[src/rtl/cpu_pkg.sv]
// Shared types for the execute-stage forwarding logic: the in-flight write
// record and the default data/register widths.
package cpu_pkg;

    localparam int DATA_W     = 32;
    localparam int REG_ADDR_W = 5;

    typedef struct packed {
        logic                  valid;
        logic [REG_ADDR_W-1:0] addr;
        logic                  is_load;
        logic                  data_ready;
        logic [DATA_W-1:0]     data;
    } fwd_entry_t;

endpackage

[src/rtl/forward_match.sv]
// Per-operand priority match over the in-flight write stages: picks the youngest
// matching entry, otherwise the register-file value.
module forward_match #(
    parameter int DATA_W     = cpu_pkg::DATA_W,
    parameter int REG_ADDR_W = cpu_pkg::REG_ADDR_W,
    parameter int DEPTH      = 2,
    parameter int SEL_W      = $clog2(DEPTH + 1)
) (
    input  cpu_pkg::fwd_entry_t [DEPTH-1:0] entries,
    input  logic [REG_ADDR_W-1:0]           src_addr,
    input  logic [DATA_W-1:0]               rf_data,
    output logic [SEL_W-1:0]                sel,
    output logic [DATA_W-1:0]               data,
    output logic                            needs_stall
);

    always_comb begin
        // NOTE: every output gets a default before the loop, otherwise the
        // no-match path would hold its old value and infer a latch.
        sel         = '0;
        data        = rf_data;
        needs_stall = 1'b0;
        // Walk oldest to youngest so the youngest match is the one left standing.
        for (int k = DEPTH - 1; k >= 0; k--) begin
            if (entries[k].valid && entries[k].addr == src_addr && src_addr != '0) begin
                sel         = SEL_W'(k + 1);
                data        = entries[k].data;
                needs_stall = !entries[k].data_ready;
            end
        end
    end

endmodule

[src/rtl/forward_pipe_unit.sv]
// Execute-stage operand forwarding and load-use hazard unit: tracks DEPTH
// post-execute register writes and resolves NUM_SRC operands against them.
module forward_pipe_unit #(
    parameter int DATA_W     = cpu_pkg::DATA_W,
    parameter int REG_ADDR_W = cpu_pkg::REG_ADDR_W,
    parameter int NUM_SRC    = 2,
    parameter int DEPTH      = 2,
    parameter int SEL_W      = $clog2(DEPTH + 1)
) (
    input  logic                               clk,
    input  logic                               rst_n,
    input  logic                               wr_valid_e,
    input  logic [REG_ADDR_W-1:0]              wr_addr_e,
    input  logic                               wr_is_load_e,
    input  logic [DATA_W-1:0]                  alu_result_e,
    input  logic                               flush_e,
    input  logic [DATA_W-1:0]                  mem_rdata_m,
    input  logic [NUM_SRC-1:0][REG_ADDR_W-1:0] src_addr_e,
    input  logic [NUM_SRC-1:0][DATA_W-1:0]     rf_data_e,
    output logic [NUM_SRC-1:0][DATA_W-1:0]     src_data_e,
    output logic [NUM_SRC-1:0][SEL_W-1:0]      fwd_sel_e,
    output logic                               stall_e,
    output logic [31:0]                        stall_count
);

    import cpu_pkg::*;

    fwd_entry_t [DEPTH-1:0] stage_q;
    logic [NUM_SRC-1:0]     needs_stall;
    logic                   accept_e;

    for (genvar s = 0; s < NUM_SRC; s++) begin : g_src
        forward_match #(
            .DATA_W     (DATA_W),
            .REG_ADDR_W (REG_ADDR_W),
            .DEPTH      (DEPTH),
            .SEL_W      (SEL_W)
        ) u_match (
            .entries     (stage_q),
            .src_addr    (src_addr_e[s]),
            .rf_data     (rf_data_e[s]),
            .sel         (fwd_sel_e[s]),
            .data        (src_data_e[s]),
            .needs_stall (needs_stall[s])
        );
    end

    assign stall_e = |needs_stall;

    // A stalled E instruction is re-presented next cycle, so its write is not recorded yet.
    assign accept_e = wr_valid_e && !stall_e && !flush_e && (wr_addr_e != '0);

    always_ff @(posedge clk) begin
        // NOTE: sequential state uses non-blocking assignments so every stage
        // shifts from the pre-edge value of its neighbour.
        if (!rst_n) begin
            // NOTE: the tracker is a handful of flops, so whole entries are
            // cleared rather than only the valid bits.
            stage_q <= '0;
        end else begin
            if (accept_e) begin
                stage_q[0] <= '{valid: 1'b1, addr: wr_addr_e, is_load: wr_is_load_e,
                                data_ready: !wr_is_load_e, data: alu_result_e};
            end else begin
                stage_q[0] <= '0;
            end
            stage_q[1] <= stage_q[0];
            if (stage_q[0].is_load) begin
                stage_q[1].data       <= mem_rdata_m;
                stage_q[1].data_ready <= 1'b1;
            end
            for (int i = 2; i < DEPTH; i++) begin
                stage_q[i] <= stage_q[i-1];
            end
        end
    end

    always_ff @(posedge clk) begin
        if (!rst_n) begin
            stall_count <= '0;
        end else if (stall_e && stall_count != '1) begin
            stall_count <= stall_count + 32'd1;
        end
    end

endmodule

[config.mk]
export PLATFORM = ihp-sg13g2
export DESIGN_NAME = forward_pipe_unit
export DESIGN_NICKNAME = d
export VERILOG_FILES = /design/src/rtl/cpu_pkg.sv /design/src/rtl/forward_match.sv /design/src/rtl/forward_pipe_unit.sv
export SDC_FILE = /design/constraint.sdc
export NUM_CORES = 1
export LEC_CHECK = 0
export BUFFER_PORTS_ARGS = -buffer_cell sg13g2_buf_4
export CAP_MARGIN = 10
export CORE_ASPECT_RATIO = 0.9
export CORE_MARGIN = 35
export CORE_UTILIZATION = 40
export CTS_CLUSTER_SIZE = 4
export DETAILED_ROUTE_END_ITERATION = 8
export HOLD_SLACK_MARGIN = 0.1
export PLACE_DENSITY_LB_ADDON = 0.12
export SYNTH_ARGS = -nofsm -noshare
export SYNTH_HDL_FRONTEND = slang
export SYNTH_HIERARCHICAL = 1
export SYNTH_SLANG_ARGS = --single-unit
[constraint.sdc]
create_clock -name clk -period 3.4 [get_ports clk]
set_input_delay 0.68 -clock clk [delete_from_list [all_inputs] [get_ports clk]]
set_output_delay 0.68 -clock clk [all_outputs]
set_load 0.05 [all_outputs]
[ihp-sg13g2_excerpts/config.mk]
# From ihp-sg13g2/config.mk (excerpt)
# The design's config.mk overrides what is set with ?=.
export DONT_USE_CELLS += \
sg13g2_lgcp_1 \
sg13g2_sighold \
sg13g2_slgcp_1 \
sg13g2_dfrbp_2
export MIN_ROUTING_LAYER    ?= Metal2
export MAX_ROUTING_LAYER    ?= Metal5
[ihp-sg13g2_excerpts/tech.lef]
# From ihp-sg13g2/lef/sg13g2_tech.lef (excerpt)
LAYER Metal1
  TYPE ROUTING ;
  DIRECTION HORIZONTAL ;
  PITCH 0.42 ;
  WIDTH 0.16 ;
END Metal1
LAYER Metal2
  TYPE ROUTING ;
  DIRECTION VERTICAL ;
  PITCH 0.48 ;
  WIDTH 0.20 ;
END Metal2
LAYER Metal3
  TYPE ROUTING ;
  DIRECTION HORIZONTAL ;
  PITCH 0.42 ;
  WIDTH 0.20 ;
END Metal3
LAYER Metal4
  TYPE ROUTING ;
  DIRECTION VERTICAL ;
  PITCH 0.48 ;
  WIDTH 0.20 ;
END Metal4
LAYER Metal5
  TYPE ROUTING ;
  DIRECTION HORIZONTAL ;
  PITCH 0.42 ;
  WIDTH 0.20 ;
END Metal5
# From ihp-sg13g2/lef/sg13g2_stdcell.lef (excerpt)
SITE CoreSite
  CLASS CORE ;
  SIZE 0.48 BY 3.78 ;
END CoreSite
[ihp-sg13g2_excerpts/setRC.tcl]
# From ihp-sg13g2/setRC.tcl (excerpt)
# Resistance in kohm and capacitance in pF, per um of wire. Final timing uses extracted values instead.
set_layer_rc -layer Metal2 -resistance 2.53519E-03 -capacitance 1.69121E-04
set_layer_rc -layer Metal3 -resistance 1.54329E-03 -capacitance 1.82832E-04
set_layer_rc -layer Metal4 -resistance 6.31424E-04 -capacitance 1.66454E-04
set_layer_rc -layer Metal5 -resistance 6.84051E-04 -capacitance 8.57431E-05
set_wire_rc -signal -resistance 2.07259E-03 -capacitance 1.73072E-04
set_wire_rc -clock -resistance 2.48603E-03 -capacitance 1.44812E-04
[ihp-sg13g2_excerpts/cells.lib]
/* An excerpt, not the whole library; the values are those that the flow read. Cells: for some kinds
   of gate, the type with the most total area after synthesis of run 1. Some cells of the worst
   setup path after synthesis of run 1 are included. Delay tables are given for some arcs of that
   path, cut to the rows and columns near its slews and loads. Of an arc's conditions, only those
   that set its delay on the path are kept. Everything else is left out. */
/* ihp-sg13g2/lib/sg13g2_stdcell_typ_1p20V_25C.lib */
library (sg13g2_stdcell_typ_1p20V_25C) {
  delay_model : table_lookup;
  capacitive_load_unit (1,pf);
  leakage_power_unit : "1pW";
  time_unit : "1ns";
  voltage_unit : "1V";
  nom_temperature : 25;
  nom_voltage : 1.2;
  operating_conditions (sg13g2_stdcell_typ_1p20V_25C) {
    process : 1;
    temperature : 25;
    voltage : 1.2;
  }
  lu_table_template (TIMING_DELAY_7x7ds1) {
    variable_1 : input_net_transition;
    variable_2 : total_output_net_capacitance;
  }
  cell (sg13g2_a22oi_1) {
    area : 10.8486;
    cell_leakage_power : 138.865;
    pin (Y) {
      direction : "output";
      function : "!((A1*A2)+(B1*B2))";
      max_capacitance : 0.3;
    }
    pin (A1) {
      direction : "input";
      capacitance : 0.00310361;
    }
    pin (A2) {
      direction : "input";
      capacitance : 0.00309569;
    }
    pin (B1) {
      direction : "input";
      capacitance : 0.00303787;
    }
    pin (B2) {
      direction : "input";
      capacitance : 0.00301539;
    }
  }
  cell (sg13g2_buf_2) {
    area : 9.072;
    pin (X) {
      direction : "output";
      function : "A";
      max_capacitance : 0.6;
      timing () {
        related_pin : "A";
        timing_sense : positive_unate;
        timing_type : combinational;
        cell_rise (TIMING_DELAY_7x7ds1) {
          index_1 ("0.174, 0.3294");
          index_2 ("0.001, 0.0468");
          values ( \
            "0.117733, 0.190429", \
            "0.152792, 0.229717" \
          );
        }
      }
    }
    pin (A) {
      direction : "input";
      capacitance : 0.00261926;
    }
  }
  cell (sg13g2_dfrbpq_1) {
    area : 48.9888;
    cell_leakage_power : 510.516;
    pin (Q) {
      direction : "output";
      function : "IQ";
      max_capacitance : 0.3;
    }
    pin (CLK) {
      direction : "input";
      capacitance : 0.00276968;
    }
    pin (D) {
      direction : "input";
      capacitance : 0.00141962;
    }
    pin (RESET_B) {
      direction : "input";
      capacitance : 0.00508666;
    }
    ff (IQ,IQN) {
      clear : "RESET_B'";
      clocked_on : "CLK";
      next_state : "D";
    }
  }
  cell (sg13g2_inv_1) {
    area : 5.4432;
    pin (Y) {
      direction : "output";
      function : "!(A)";
      max_capacitance : 0.3;
      timing () {
        related_pin : "A";
        timing_sense : negative_unate;
        timing_type : combinational;
        cell_rise (TIMING_DELAY_7x7ds1) {
          index_1 ("0.0186, 0.0966");
          index_2 ("0.0648, 0.108");
          values ( \
            "0.199515, 0.318905", \
            "0.243951, 0.363448" \
          );
        }
      }
    }
    pin (A) {
      direction : "input";
      capacitance : 0.00286745;
    }
  }
  cell (sg13g2_mux2_1) {
    area : 18.144;
    pin (X) {
      direction : "output";
      function : "(!S*A0)+(S*A1)";
      max_capacitance : 0.3;
      timing () {
        related_pin : "S";
        timing_sense : negative_unate;
        timing_type : combinational;
        when : "(A0 * !A1)";
        cell_fall (TIMING_DELAY_7x7ds1) {
          index_1 ("0.0966, 0.174, 0.3294, 0.6408");
          index_2 ("0.001, 0.0234, 0.039");
          values ( \
            "0.171992, 0.237997, 0.274246", \
            "0.193266, 0.259153, 0.295551", \
            "0.223782, 0.289763, 0.326061", \
            "0.268417, 0.334422, 0.370815" \
          );
        }
      }
    }
    pin (A0) {
      direction : "input";
      capacitance : 0.00278055;
    }
    pin (A1) {
      direction : "input";
      capacitance : 0.00288461;
    }
    pin (S) {
      direction : "input";
      capacitance : 0.00505031;
    }
  }
  cell (sg13g2_nand2_1) {
    area : 7.2576;
    cell_leakage_power : 81.2456;
    pin (Y) {
      direction : "output";
      function : "!(A*B)";
      max_capacitance : 0.3;
    }
    pin (A) {
      direction : "input";
      capacitance : 0.00288593;
    }
    pin (B) {
      direction : "input";
      capacitance : 0.00297812;
    }
  }
  cell (sg13g2_nand3b_1) {
    area : 12.7008;
    pin (Y) {
      direction : "output";
      function : "!(!A_N*B*C)";
      max_capacitance : 0.3;
      timing () {
        related_pin : "C";
        timing_sense : negative_unate;
        timing_type : combinational;
        cell_fall (TIMING_DELAY_7x7ds1) {
          index_1 ("0.0186, 0.0966");
          index_2 ("0.001, 0.0234");
          values ( \
            "0.0602347, 0.196311", \
            "0.0852217, 0.226951" \
          );
        }
      }
    }
    pin (A_N) {
      direction : "input";
      capacitance : 0.00222256;
    }
    pin (B) {
      direction : "input";
      capacitance : 0.00297309;
    }
    pin (C) {
      direction : "input";
      capacitance : 0.00298984;
    }
  }
  cell (sg13g2_nor4_2) {
    area : 21.7728;
    pin (Y) {
      direction : "output";
      function : "!(A+B+C+D)";
      max_capacitance : 0.6;
      timing () {
        related_pin : "B";
        timing_sense : negative_unate;
        timing_type : combinational;
        cell_rise (TIMING_DELAY_7x7ds1) {
          index_1 ("0.0966, 0.174");
          index_2 ("0.001, 0.0468");
          values ( \
            "0.131772, 0.407908", \
            "0.148284, 0.429142" \
          );
        }
      }
    }
    pin (A) {
      direction : "input";
      capacitance : 0.00575888;
    }
    pin (B) {
      direction : "input";
      capacitance : 0.00571716;
    }
    pin (C) {
      direction : "input";
      capacitance : 0.00567206;
    }
    pin (D) {
      direction : "input";
      capacitance : 0.00553397;
    }
  }
}
# Use of the excerpt's cells after synthesis of run 1
# synth_cell_usage
cell	count	total_area_um2
dfrbpq_1	112	5486.7
a22oi_1	128	1388.6
nand2_1	113	820.1
inv_1	147	800.2
mux2_1	13	235.9
nor4_2	9	196.0
buf_2	13	117.9
nand3b_1	6	76.2
types not in the excerpt (25)	483	4808.2
total	1024	13929.8

# Slew, load and delay along the worst setup path after synthesis of run 1
# No wires, ideal clock.
# synth_launch
path_kind	input -> register
port_arrival_ns	0.6800
# synth_path_arcs
cell	arc	edge_in_out	input_slew_ns	output_load_pF	cell_delay_ns
xor2_1	A to X	fall to fall	0.0000	0.0185	0.1286
nor4_2	B to Y	fall to rise	0.1265	0.0186	0.2453
buf_2	A to X	rise to rise	0.2227	0.0290	0.1740
nand3b_1	C to Y	rise to fall	0.0747	0.0032	0.0917
o21ai_1	A2 to Y	fall to rise	0.0653	0.0058	0.1104
nor2_2	A to Y	rise to fall	0.0986	0.0239	0.0934
inv_1	A to Y	fall to rise	0.0634	0.0742	0.2511
and3_1	A to X	rise to rise	0.3055	0.0023	0.1779
buf_1	A to X	rise to rise	0.0384	0.0180	0.1082
nand2_1	A to Y	rise to fall	0.0826	0.0052	0.0696
buf_1	A to X	fall to fall	0.0532	0.0300	0.1379
nor4_1	B to Y	fall to rise	0.0998	0.0051	0.1858
mux2_1	S to X	rise to fall	0.1834	0.0014	0.1964
# synth_capture
arrival_ns	2.6502
required_time_ns	3.2780
setup_slack_ns	0.6278

==> impl_metrics.ini, run 1 <==
[outcome]
status = finished with violations
failed_checks = max-fanout violations

[global_route]
grt_use_total = 0.0844
gr-total-overflow = 0
first_global_vias = 8419
antenna_found_initial = 0
grt_max_degree = 17
grt_pass1_wl_um = 62500

[routing]
metal3_length_um = 20300
wire_per_inst_um = 29.8
wl_um = 42700
drtPass1Iterations = 5
drc = 0
vias_per_cell = 5.70
drt-metal2-wl_um = 21500
vias = 8170
drt_iter0_drc = 453
drtAntennaViolNets = 0
wl_metal4_um = 951

[final_layout]
drive_gt1_frac = 0.200
multiInputGateArea_um2 = 6900
fin_util = 0.565
instances_no_fill = 1433
fin_area_um2 = 19300
fillCellCount = 2006
diodes = 0
seq_area_um2 = 5440
fin_nets = 1582
syn2layout_area_growth_pct = 38.7

[worst_setup_path]
cp-endpoint = src_data_e[51]
cp_max_fo = 8
r2r_end = stall_count[25]
crit_path_start = src_addr_e[9]
worstRegToRegCells = 11
setup.worst_path.start_class = input pin
end_kind = output port
worst_ep_required_time_ns = 2.72
path_class = in2out
r2r_slack_ns = 0.99
cp_data_arrival_time_ns = 2.26
worstReg2RegStart = stage_q[78]

[die]
placeableCoreArea_um2 = 34100
rows = 46
die_h_um = 247
start_util = 0.408
die-area_um2 = 65700
ioPinCount = 249
die_w_um = 266
nWellTaps = 0

[power]
power.density_nw_per_um2 = 172
p_leak_nw = 1020
power_w = 0.00332
vdd_drop_max_mv = 5.18

[sta]
fmax_mhz = 341
hold_violations = 0
drv_slew = 0
rsz0062_at_grt = no
drv_fanout = 1
setup_viol = 0
slew_headroom = 0.797
finalCriticalPeriod_ns = 2.94
tightest_slew_ns = 0.508
post-route-period-util = 0.864
tns_ns = 0
fin_skew_ns = 0.00564

[logic_synthesis]
avgSynthCellArea_um2 = 13.6
synthCells = 1022
synth.cell_area_um2 = 13900
yosys_warnings = 5

[hold_path]
hold_class = reg2reg
min_path_cells = 1

[run]
maxCapViolations = 0

[clocking]
clk_path_buf_depth = 2
cts_made_buffers = 17
clock_sinks = 111
cts_tree = built
ctsResizeCount = 0
cts_hold_buf = 0
clock_latency_ns = 0.30
path_clk_slew_ns = 0.03
post_cts.repair.setup_buffers = 0
root_buffer = buf_8
h-tree-depth = 4

[placed_design]
port_buffers = 248
dp_cells = 1415
place_area_um2 = 18500
place_hpwl_um = 36500
place.gp.congestion = 0.580
==> metrics by stage <==
| stage | worst slack [ns] | hold WS [ns] |
|---|---|---|
| global route | 0.322 | 0.322 |
| CTS | 0.479 | 0.303 |
| global placement | 0.526 | 0.289 |
| detailed placement | 0.484 | 0.294 |
| floorplan | 0.628 | 0.270 |
| finish | 0.463 | 0.297 |
==> area by class of cell <==
cell class,count,area share
clock buffers,17,0.0389
flip-flops and latches,111,0.282
clock inverters,1,0.000283
tie cells,111,0.0418
multi-input cells,668,0.359
inverters,147,0.0416
repair buffers,378,0.236
==> layout by cell type (no fill, tap or decap), types with 5 or more instances in the layout <==
| master | count |
|---|---|
| nor2_1 | 21 |
| nand3b_1 | 6 |
| or3_2 | 6 |
| nand2_1 | 113 |
| buf_1 | 126 |
| a21oi_1 | 49 |
| and2_1 | 61 |
| a21o_1 | 64 |
| buf_4 | 248 |
| nor4_1 | 71 |
| nand4_1 | 10 |
| tiehi | 111 |
| a221oi_1 | 5 |
| o21ai_1 | 19 |
| buf_16 | 16 |
| nor3_1 | 13 |
| or2_1 | 5 |
| inv_1 | 148 |
| nor4_2 | 9 |
| nand2b_1 | 32 |
| dfrbpq_1 | 111 |
| a22oi_1 | 128 |
| mux2_1 | 13 |
| and3_1 | 5 |
| xor2_1 | 16 |
| nand3_1 | 8 |
==> how the worst min path moves through the flow <==
stage / start / to
2_1_floorplan: stage_q[39] / stage_q[79]
3_3_place_gp: stage_q[39] / stage_q[79]
3_5_place_dp: stage_q[39] / stage_q[79]
4_1_cts: stage_q[39] / stage_q[79]
5_1_grt: stage_q[39] / stage_q[79]
6_report: stage_q[39] / stage_q[79]
==> metal layers <==
metal / up-vias / track usage / share of wire
Metal1: 4311 / - / -
Metal2: 3689 / 0.197 / 0.50
Metal3: 168 / 0.145 / 0.47
Metal4: 2 / 0 / 0.022
Metal5: - / 0 / 0
==> worst max-delay path, cell delays in order <==
cell and delay, ns:
buf_4 0.07, or2_1 0.11, a221oi_1 0.41, buf_2 0.26, buf_2 0.16, buf_1 0.19, a22oi_1 0.13, a22oi_1 0.11
buf_4 0.15
==> power breakdown <==
part	total [W]	switching (W)	internal [W]
clock	0.00109	0.000385	0.000706
sequential	0.00181	0.0000116	0.00180
combinational	0.000416	0.000235	0.000181
total	0.00332	0.000632	0.00268
==> flip-flops by register name, summed over array words and instances, names as in the netlist <==
register / cells
stage_q: 79
stall_count: 32
Note: power is estimated with default switching activity, not from simulation.
==> inputs of run 2 (changes only) <==
==> constraint.sdc (replaced) <==
create_clock -name clk -period 2.4 [get_ports clk]
set_input_delay 0.36 -clock clk [delete_from_list [all_inputs] [get_ports clk]]
set_output_delay 0.36 -clock clk [all_outputs]
set_load 0.05 [all_outputs]
==> run 2 against run 1 <==
Compared with the run above:
- the flow still finishes with violations (max-fanout violations)
- sequential share of layout area down 0.25 points
- flip-flop and latch count unchanged
- total power up 42%
- clock skew up 0.0051 ns
- count of clock-buffer cells in the layout unchanged
- first-iteration DRC count down 26%
- utilization up 0.51 points
- via count up 0.29%
- sequential power up 41%
- worst setup slack worse by 0.31 ns
- routed wire length up 2.1%
- critical path type is now reg2out
- largest cell class unchanged
==> impl_metrics.ini, run 2 (synthesized netlist as in run 1, its figures left out) <==
[worst_setup_path]
worstReg2RegStart = stage_q[37]
worst_ep_required_time_ns = 2.04
path_class = reg2out
worstRegToRegCells = 12
cp_data_arrival_time_ns = 1.89
end_kind = output port
cp_max_fo = 8
r2r_end = stall_count[15]
r2r_slack_ns = 0.38
setup.worst_path.start_class = flop

[routing]
wl_um = 43600
metal3_length_um = 20200
vias = 8194
wire_per_inst_um = 30.1
wl_metal4_um = 842
drt-metal2-wl_um = 22500
drtPass1Iterations = 4
drc = 0
drt_iter0_drc = 334
drtAntennaViolNets = 0
vias_per_cell = 5.65

[clocking]
clock_latency_ns = 0.31
root_buffer = buf_8
clk_path_buf_depth = 2
h-tree-depth = 4
cts_tree = built
cts_made_buffers = 17
clock_sinks = 111
path_clk_slew_ns = 0.03

[sta]
post-route-period-util = 0.936
hold_violations = 0
drv_slew = 0
setup_slack_ns = 0.153
fmax_mhz = 445
setup_viol = 0
finalCriticalPeriod_ns = 2.25
tightest_slew_ns = 0.404
fin_skew_ns = 0.0107
drv_fanout = 1
slew_headroom = 0.839

[hold_path]
hold_start = wr_is_load_e
hold_class = in2reg
hold_path_end = stage_q[32]
min_path_cells = 2

[final_layout]
fin_nets = 1599
fin_util = 0.570
final_cell_mix = 250 x buf_4, 147 x inv_1, 131 x buf_1, 128 x a22oi_1, 113 x nand2_1
drive_gt1_frac = 0.207
reg.largest.list = stage_q: 79 flops, stall_count: 32 flops
final_common_cell = buf_4
diodes = 0
largest_register_ffs = 79
top_register = stage_q
fillCellCount = 1979
syn2layout_area_growth_pct = 40.0

[die]
rows = 46
die_h_um = 247
nWellTaps = 0
placeableCoreArea_um2 = 34100
die-area_um2 = 65700
start_util = 0.408
ioPinCount = 249
die_w_um = 266

[power]
power.density_nw_per_um2 = 242
p_leak_nw = 1020
switching_power_w = 0.000896
seqPwrFrac = 0.544
combPwrFrac = 0.128
power.internal_w = 0.00381
vdd_drop_max_mv = 7.68
swShare = 0.190
pwr-share-clk = 0.328

[outcome]
status = finished with violations
failed_checks = max-fanout violations

[placed_design]
place.gp.congestion = 0.589
place_ws_ns = 0.121
port_buffers = 248
place_hpwl_um = 37300

[global_route]
grt_use_total = 0.0862
gr-total-overflow = 0
grt_max_degree = 17
antenna_found_initial = 0
first_global_vias = 8450
grt_pass1_wl_um = 63800

[run]
maxCapViolations = 0
## run 2: cell types whose count changed in the layout (fill, tap and decap cells not counted), sizes merged
cell  previous run  this run
buf            395       412
## run 2: worst max path at each step
stage                             start               to  cells past startpoint
after global routing        stage_q[34]    src_data_e[9]                      8
after detailed placement  src_addr_e[2]   src_data_e[26]                      9
after global placement    src_addr_e[1]   src_data_e[28]                      9
after CTS                   stage_q[37]   src_data_e[26]                      8
after floorplan           src_addr_e[2]  stall_count[22]                     13
final                       stage_q[36]   src_data_e[46]                      8
## run 2: power by group through the flow
stage | clock network [W] | logic [W] | registers (W)
2_1_floorplan | 0 | 0.000300 | 0.00258
3_3_place_gp | 0 | 0.000585 | 0.00258
3_5_place_dp | 0 | 0.000592 | 0.00258
4_1_cts | 0.00157 | 0.000595 | 0.00256
5_1_grt | 0.00164 | 0.000649 | 0.00256
6_report | 0.00154 | 0.000601 | 0.00256
## run 2: area by class of cell
cell class	count	area [um^2]	area share
clock inverter	1	5.44	0.000280
sequential	111	5440	0.280
clock buffer	17	749	0.0386
multi-input combinational	668	6900	0.355
inverter	147	802	0.0413
tie	111	806	0.0415
timing repair buffer	395	4720	0.243
## run 2: worst max-delay path, stage by stage, from the launching register on
cell	delay, ns
dfrbpq_1	0.20
or2_1	0.11
a221oi_1	0.25
and2_1	0.17
buf_1	0.22
buf_2	0.19
buf_1	0.18
a22oi_1	0.13
buf_4	0.13
## run 2: what timing repair did
action | 4_1_cts | 5_1_grt
setup buffers | 0 | 10
endpoints found under the setup margin | 0 | 37
hold buffers | 0 | 0
resized for setup | 0 | 10
## run 2: metal layers
| layer | up-vias | part of all wire | GRT usage |
|---|---|---|---|
| Metal5 | - | 0.00071 | 0 |
| Metal4 | 2 | 0.019 | 0 |
| Metal3 | 123 | 0.46 | 0.145 |
| Metal2 | 3717 | 0.52 | 0.205 |
| Metal1 | 4352 | - | - |
## run 2: through the flow
stage | total power, W | instance area (um^2) | instances | hold slack [ns] | setup TNS, ns
global placement | 0.00317 | 18600 | 1422 | 0.284 | 0
floorplan | 0.00288 | 14700 | 1132 | 0.270 | 0
finish | 0.00470 | 19400 | 1450 | 0.189 | 0
CTS | 0.00473 | 19300 | 1440 | 0.171 | 0
global route | 0.00485 | 19400 | 1450 | 0.142 | -0.00910
detailed placement | 0.00318 | 18600 | 1422 | 0.287 | 0
